--- src/rtl/guess_tracker.sv ---
// guess_tracker: holds the secret, synchronises and checks player guesses, and keeps the
// round / incorrect-guess counters and the per-round countdown timer for the difficulty FSM.
module guess_tracker #(
    parameter int unsigned TICKS_PER_SEC = 50_000_000,
    parameter logic [6:0]  ROUND_TIME    = 7'd99,
    parameter logic [7:0]  LFSR_SEED     = 8'hA5
) (
    input  logic       clk,
    input  logic       restart,
    input  logic       submit,
    input  logic [3:0] guess,
    input  logic [1:0] Max_digit,
    input  logic [1:0] WINorLOSE,
    output logic [3:0] round,
    output logic [2:0] incorrect_guesses,
    output logic [6:0] timer,
    output logic [1:0] hint
);

    localparam int unsigned TickW = $clog2(TICKS_PER_SEC);
    localparam logic [TickW-1:0] TickMax = TickW'(TICKS_PER_SEC - 1);

    typedef enum logic [1:0] {
        StNew,
        StPlay,
        StCheck,
        StDone
    } state_e;

    state_e           state_q, state_d;
    logic [7:0]       lfsr_q, lfsr_d;
    logic [3:0]       secret_q, secret_d;
    logic [3:0]       guess_q, guess_d;
    logic [3:0]       round_q, round_d;
    logic [2:0]       inc_q, inc_d;
    logic [6:0]       timer_q, timer_d;
    logic [TickW-1:0] tick_q, tick_d;
    logic [1:0]       hint_q, hint_d;
    logic             sub_s1_q, sub_s2_q;

    logic       sub_pulse;
    logic       playing;
    logic       run_timer;
    logic [3:0] mask;

    assign sub_pulse = sub_s1_q & ~sub_s2_q;
    assign playing   = (WINorLOSE == 2'b11);
    assign run_timer = ((state_q == StPlay) && playing) || (state_q == StCheck);

    always_comb begin
        mask = 4'h3;
        case (Max_digit)
            2'd2:    mask = 4'h7;
            2'd3:    mask = 4'hF;
            default: mask = 4'h3;
        endcase
    end

    // Fibonacci LFSR, taps 8,6,5,4; free-running in every state.
    assign lfsr_d = {lfsr_q[6:0], lfsr_q[7] ^ lfsr_q[5] ^ lfsr_q[4] ^ lfsr_q[3]};

    always_comb begin
        state_d  = state_q;
        secret_d = secret_q;
        guess_d  = guess_q;
        round_d  = round_q;
        inc_d    = inc_q;
        timer_d  = timer_q;
        tick_d   = tick_q;
        hint_d   = hint_q;

        // Timer first so that a correct-guess reload below overrides a same-cycle decrement.
        if (run_timer) begin
            if (tick_q == TickMax) begin
                tick_d = '0;
                if (timer_q != 7'd0) begin
                    timer_d = timer_q - 7'd1;
                end
            end else begin
                tick_d = tick_q + 1'b1;
            end
        end

        unique case (state_q)
            StNew: begin
                if (!playing) begin
                    state_d = StDone;
                end else begin
                    secret_d = lfsr_q[3:0] & mask;
                    timer_d  = ROUND_TIME;
                    tick_d   = '0;
                    state_d  = StPlay;
                end
            end
            StPlay: begin
                if (!playing) begin
                    state_d = StDone;
                end else if (sub_pulse) begin
                    guess_d = guess;
                    state_d = StCheck;
                end
            end
            StCheck: begin
                state_d = StPlay;
                if (guess_q > mask) begin
                    hint_d = 2'b00;
                end else if (guess_q == secret_q) begin
                    hint_d  = 2'b11;
                    inc_d   = 3'd0;
                    timer_d = ROUND_TIME;
                    tick_d  = '0;
                    state_d = StNew;
                    if (round_q != 4'd15) begin
                        round_d = round_q + 4'd1;
                    end
                end else begin
                    hint_d = (guess_q < secret_q) ? 2'b01 : 2'b10;
                    if (inc_q != 3'd7) begin
                        inc_d = inc_q + 3'd1;
                    end
                end
                // The result above still commits when the game ends during CHECK.
                if (!playing) begin
                    state_d = StDone;
                end
            end
            StDone: begin
                state_d = StDone;
            end
            default: begin
                state_d = StNew;
            end
        endcase
    end

    always_ff @(posedge clk or negedge restart) begin
        if (!restart) begin
            state_q  <= StNew;
            lfsr_q   <= LFSR_SEED;
            secret_q <= 4'd0;
            guess_q  <= 4'd0;
            round_q  <= 4'd1;
            inc_q    <= 3'd0;
            timer_q  <= ROUND_TIME;
            tick_q   <= '0;
            hint_q   <= 2'b00;
            sub_s1_q <= 1'b0;
            sub_s2_q <= 1'b0;
        end else begin
            state_q  <= state_d;
            lfsr_q   <= lfsr_d;
            secret_q <= secret_d;
            guess_q  <= guess_d;
            round_q  <= round_d;
            inc_q    <= inc_d;
            timer_q  <= timer_d;
            tick_q   <= tick_d;
            hint_q   <= hint_d;
            sub_s1_q <= submit;
            sub_s2_q <= sub_s1_q;
        end
    end

    assign round             = round_q;
    assign incorrect_guesses = inc_q;
    assign timer             = timer_q;
    assign hint              = hint_q;

endmodule

--- config.mk ---
export PLATFORM = asap7
export DESIGN_NAME = guess_tracker
export DESIGN_NICKNAME = d
export VERILOG_FILES = /design/src/rtl/guess_tracker.sv
export SDC_FILE = /design/constraint.sdc
export NUM_CORES = 1
export LEC_CHECK = 0
export ABC_AREA = 1
export BUFFER_PORTS_ARGS = -buffer_cell BUFx2_ASAP7_75t_R
export CAP_MARGIN = 20
export CORE_MARGIN = 2
export CORE_UTILIZATION = 38
export CORNER = BC
export CTS_CLUSTER_SIZE = 8
export DETAILED_ROUTE_END_ITERATION = 8
export SLEW_MARGIN = 30
export SYNTH_ARGS = -nofsm -noshare
export SYNTH_HDL_FRONTEND = slang
export SYNTH_SLANG_ARGS = --single-unit
--- constraint.sdc ---
# times in ps, capacitances in fF
create_clock -name clk -period 230 [get_ports clk]
set_clock_uncertainty 20 [all_clocks]
set_input_delay 11.5 -clock clk [delete_from_list [all_inputs] [get_ports clk]]
set_output_delay 11.5 -clock clk [all_outputs]
set_load 0.5 [all_outputs]
-- Yosys cells after proc, flatten, opt, wreduce, memory -nomap -nowiden
Cells that the tools add are included.
W data, S select, Z words.
- $add $sub $neg: 4
- order comparisons: 2
- equality and inequality tests: 11
- multiplexer cells: 26
- bitwise operators: 7
- reduce and logical (&&, ||, !) cells: 9
- operators with widths (kind ; number):
    $mux W26 ; 5
    $pmux W26 S2 ; 1
    $mux W7 ; 6
    $add A26 B1 Y26 const B ; 1
    $eq A26 B26 Y1 const B ; 1
    $mux W2 ; 7
    $pmux W7 S2 ; 1
    $eq A2 B2 Y1 const B ; 5
    $pmux W2 S4 ; 1
    $pmux W4 S2 ; 1
    $reduce_bool A7 Y1 ; 1
    $sub A7 B1 Y7 const B ; 1
    $mux W3 ; 2
    $ne A3 B3 Y1 const B ; 2
    $reduce_and A3 Y1 ; 2
    $add A4 B1 Y4 const B ; 1
    $and A4 B4 Y4 ; 1
    $eq A4 B4 Y1 ; 1
    $gt A4 B4 Y1 ; 1
    $lt A4 B4 Y1 ; 1
    $ne A4 B4 Y1 const B ; 1
    $reduce_and A4 Y1 ; 1
    $add A3 B1 Y3 const B ; 1
    $xor A1 B1 Y1 ; 3
    9 further kinds ; 11
- register bits after elaboration: 62
- input port bits: 11
- output and inout port bits: 16
- logic and storage cells: 70

-- Depth between registers and ports, before layout
- depth in word-level cells: 7
- mapped depth: 11
- depth with buffers taken out: 10

-- Least setup slack after synthesis
Ideal clock, no wire load.
- path type: reg2reg
- start: register guess_q[2]
- end: register tick_q[23]
- library setup time: 15.0 ps
- data arrival time: 208.6 ps
- required time: 195.0 ps
- slack: -13.6 ps
- cell stages (with the launch flop): 9
- path buffers: 1
- clock period less this slack: 243.6 ps
- cells stage by stage: DFFASRHQNx1 -> OR2x2 -> AO21x1 -> NAND2x2 -> INVx2 -> AOI21x1 -> NAND2x2 -> BUFx12f -> AOI21x1
- cells in the longest elaborated chain, start to end: 4
- elaborated cells on any way between the ends: 5
- those cells by class: order compare: 1; eq/ne: 1; mux: 3
- RTL lines (element ; RTL line ; text):
    from (decl) ; 33 ; logic [3:0] guess_q, guess_d;
    from (signal assigned) ; 153 ; guess_q <= guess_d;
    parallel branches: the longest is 2 deep, another holds $gt A4 B4 Y1 ; - ;
    $mux W26 (*) ; 105 ; if (guess_q > mask) begin
    $pmux W26 S2 (*) ; 84 ; unique case (state_q)
    net tick_d[23] ; 37 ; logic [TickW-1:0] tick_q, tick_d;
    to (signal assigned) ; 157 ; tick_q <= tick_d;
    to (decl) ; 37 ;
Mark *: on every way through the listed nets, which the timed path passes.
A chain may end at the register's enable or synchronous reset.

-- Worst setup path in the final report
- start: register state_q[1]
- end: register timer_q[3], in the netlist timer[3]
- cells in the longest elaborated chain, start to end: 7
- elaborated cells on any way between the ends: 10
- those cells by class: eq/ne: 2; mux: 5; reduce/logical: 3
- RTL lines (element ; RTL line ; text):
    from (decl) ; 30 ; state_e state_q, state_d;
    from (signal assigned) ; 138 ; state_q <= StNew;
    from (signal assigned) ; 150 ; state_q <= state_d;
    $eq A2 B1 Y1 ; 48 ; assign run_timer = ((state_q == StPlay) && playing) || (state_q == StCheck);
    $logic_and A1 B1 Y1 ; 48 ;
    $logic_or A1 B1 Y1 ; 48 ;
    $mux W7 ; 73 ; if (run_timer) begin
    $mux W7 ; 107 ; end else if (guess_q == secret_q) begin
    $mux W7 ; 105 ;
    $pmux W7 S2 (*) ; 84 ;
    net timer_d[3] ; 36 ; logic [6:0] timer_q, timer_d;
    to (signal assigned) ; 156 ; timer_q <= timer_d;
    to (decl) ; 36 ;
The timed path passes the listed nets; every way through them passes the cells marked *.

==> impl_metrics.csv <==
group,metric,value,unit
power,p_per_area,10200,mW/mm²
logic_synthesis,ys_async_sr_fraction,1.00,
drt,drt_wl_total,1.09,mm
clock_network,clk_pin_slew,17,ps
global_route,grt_max_degree,29,
clock_network,cts_tree,"done",
drt,dr.first_iter.drc_count,36,
die,dieWidth,16.1,µm
final_layout,nNetsFinal,596,
power,combPwrFrac,0.113,
timing,rsz0062_at_grt,"true",
die,fp.coreArea,142,µm²
power,ir_drop,3.83,mV
die,initial_core_util,0.389,
placed_design,dp_hpwl,829,µm
timing,slew_headroom,0.653,
timing,final.period_utilization,0.985,
global_route,grt_overflow,0,
logic_synthesis,ys_seq_elements,62,
clock_network,cts-root-buf,"BUFx4",
critical_path,worstPathRequired,244,ps
power,p_int,0.502,mW
placed_design,post_dp_cell_area,65.5,µm²
final_layout,diodes,0,
die,ioPinCount,27,
status,status,"finished clean",
die,die_area,258,µm²
power,netSwitchingPower,0.220,mW
drt,route.m4.wl,99,µm
critical_path,crit_type,"reg2reg",
timing,setup_viol,0,
critical_path,cp.arrival,240,ps
timing,clock.fmax,4420,MHz
clock_network,clkLatencyLatePin,47,ps
clock_network,cts_made_buffers,9,
timing,worst_slew_pin_slew,111,ps
run,drv_cap,0,
logic_synthesis,yosysTopAreaCellShare,0.424,
logic_synthesis,ys_seq_area_frac,0.424,
power,sw_frac_of_total,0.305,
drt,drtPass1Iterations,4,
die,die_height,16.1,µm
critical_path,r2r_slack,4,ps
drt,dr_wl_m3,539,µm
logic_synthesis,synthFlopType,"DFFASRHQNx1",
placed_design,place_congestion,0.557,
logic_synthesis,yosys.area.top_type,"DFFASRHQNx1",
drt,wl_per_cell,1.60,µm
min_path,min_path_type,"in2reg",
final_layout,drive_above_1_share,0.298,
final_layout,syn_to_final_growth,28.2,%
timing,timing.final.crit_period,226,ps
timing,worst_slack,3.54,ps
timing,report.final.hold_viol_count,0,
critical_path,cp_max_fo,9,
drt,final_antenna_net_count,0,
clock_network,cts.sinks,62,
global_route,grt_pass1_wl,1.82,mm
logic_synthesis,ys_types,30,
logic_synthesis,yosysMostFrequentCell,"INVx1",
power,p_leak,42.5,nW
clock_network,cts.htree.levels,3,
logic_synthesis,netlist_area,55.4,µm²
logic_synthesis,syn_avg_cell_area,0.136,µm²
logic_synthesis,synthCells,407,
global_route,grt_pass1_vias,3828,
critical_path,cp-start-kind,"register",
placed_design,port-buffer-count,26,
global_route,grt_usage,0.0538,
power,p_clk_frac,0.464,
drt,drc,0,
drt,viasPerCell,5.69,
drt,num_vias,3858,
logic_synthesis,synth_common_cells,"INVx1 (69), DFFASRHQNx1 (62), NOR2x1 (62)",
power,seqPwrFrac,0.423,
die,row_count,44,
final_layout,finish.instance_area,71.0,µm²
drt,wirelength_m2,425,µm
timing,setup-tns-final,0,ps
logic_synthesis,ys.warnings.count,1,
placed_design,pre_cts_ws,2.26,ps
critical_path,endpoint_kind,"register",
clock_network,clock_path_buffers,2,
logic_synthesis,synthTopCellsByArea,"DFFASRHQNx1 (42%), NOR2x1 (9.8%), NAND2x1 (9.0%)",
final_layout,final_core_util,0.499,
timing,slew_violations,0,
==> cell families (layout without fill, tap and decap cells) <==
| group | after synthesis | count (layout) | share of synthesized area |
|---|---|---|---|
| XOR/XNOR | 15 | 15 | 0.0434 |
| buffers and inverters | 80 | 202 | 0.0732 |
| other | 1 | 62 | 0.000789 |
| flip-flops | 62 | 62 | 0.424 |
| AO/OA/AOI/OAI | 68 | 68 | 0.134 |
| AND/OR/NAND/NOR | 181 | 181 | 0.324 |
==> registers in the layout, indices dropped and copies added, names as in the netlist <==
| signal | count |
|---|---|
| sub_s1_q | 1 |
| round | 4 |
| hint | 2 |
| state_q | 2 |
| incorrect_guesses | 3 |
| tick_q | 26 |
| guess_q | 4 |
| lfsr_q | 8 |
| sub_s2_q | 1 |
| timer | 7 |
| secret_q | 4 |
==> repair_timing <==
action                     CTS  global route
setup buffers                2             6
hold buffers                37             0
hold endpoints to repair    37             0
cloned                       0             1
pin swaps                    1             4
setup endpoints to repair    3            14
gates resized for setup      0             4
==> final timing paths <==
path / start / to / depth (start not counted)
worst min register to register: lfsr_q[6] / lfsr_q[7] / 1
worst min-delay path: Max_digit[1] / secret_q[2] / 6
worst max-delay path: state_q[1] / timer[3] / 9
worst max register to register: state_q[1] / timer[3] / 9
max in group asynchronous: restart / lfsr_q[2] / 5
min in group asynchronous: restart / round[2] / 6
==> power by group through the flow <==
stage / combinational [mW] / sequential, mW / clock, mW
after global placement: 0.0687 / 0.314 / 0
after detailed placement: 0.0689 / 0.314 / 0
after global routing: 0.0869 / 0.306 / 0.353
after CTS: 0.0817 / 0.306 / 0.340
after floorplan: 0.0404 / 0.315 / 0
final: 0.0817 / 0.305 / 0.335
==> area by class of cell <==
class / count / area (µm²)
Clock buffer: 11 / 1.39
Clock inverter: 5 / 0.467
Fill cell: 752 / 71.4
Inverter: 73 / 3.30
Multi-Input combinational cell: 264 / 28.0
Sequential cell: 62 / 23.5
Tap cell: 88 / 2.57
Tie cell: 62 / 2.71
Timing Repair Buffer: 113 / 9.14
==> metrics by stage <==
stage               power, mW  cells  hold slack [ps]
finish                  0.722    678             2.58
global route            0.746    678            0.322
CTS                     0.728    671            0.656
detailed placement      0.383    616            -7.28
global placement        0.383    616            -7.16
floorplan               0.355    468            -34.3
==> cells in the final DEF, fill, tap and decap left out, drive strengths merged <==
master	count
BUF	124
DFFASRHQN	62
TIEHI	62
NAND2	60
OR2	3
XNOR2	3
AND2	10
OAI21	15
OAI22	1
NAND3	13
AND4	7
NOR2	64
AO22	1
NOR3	8
AO31	1
AOI22	3
OA21	5
XOR2	12
AOI21	19
AND3	11
AO21	23
INV	78
OR4	5
==> metal layers <==
| layer | up-vias | share of wire | global-route usage |
|---|---|---|---|
| M1 | 1567 | - | - |
| M2 | 2105 | 0.39 | 0.114 |
| M3 | 160 | 0.50 | 0.109 |
| M4 | 26 | 0.091 | 0.0266 |
| M5 | 0 | 0.020 | 0.0127 |
| M6 | 0 | 0 | 0 |
| M7 | - | 0 | 0 |
==> critical path, cell delays in order, from the launching register on <==
cell	delay, ps
DFFASRHQNx1	49
INVx1	10
NAND2x1	13
INVx1	18
NAND2x2	19
INVx2	11
AOI21x1	16
BUFx3	24
OAI21x1	18
AOI21x1	12
Note: power is estimated with default switching activity, not from simulation.
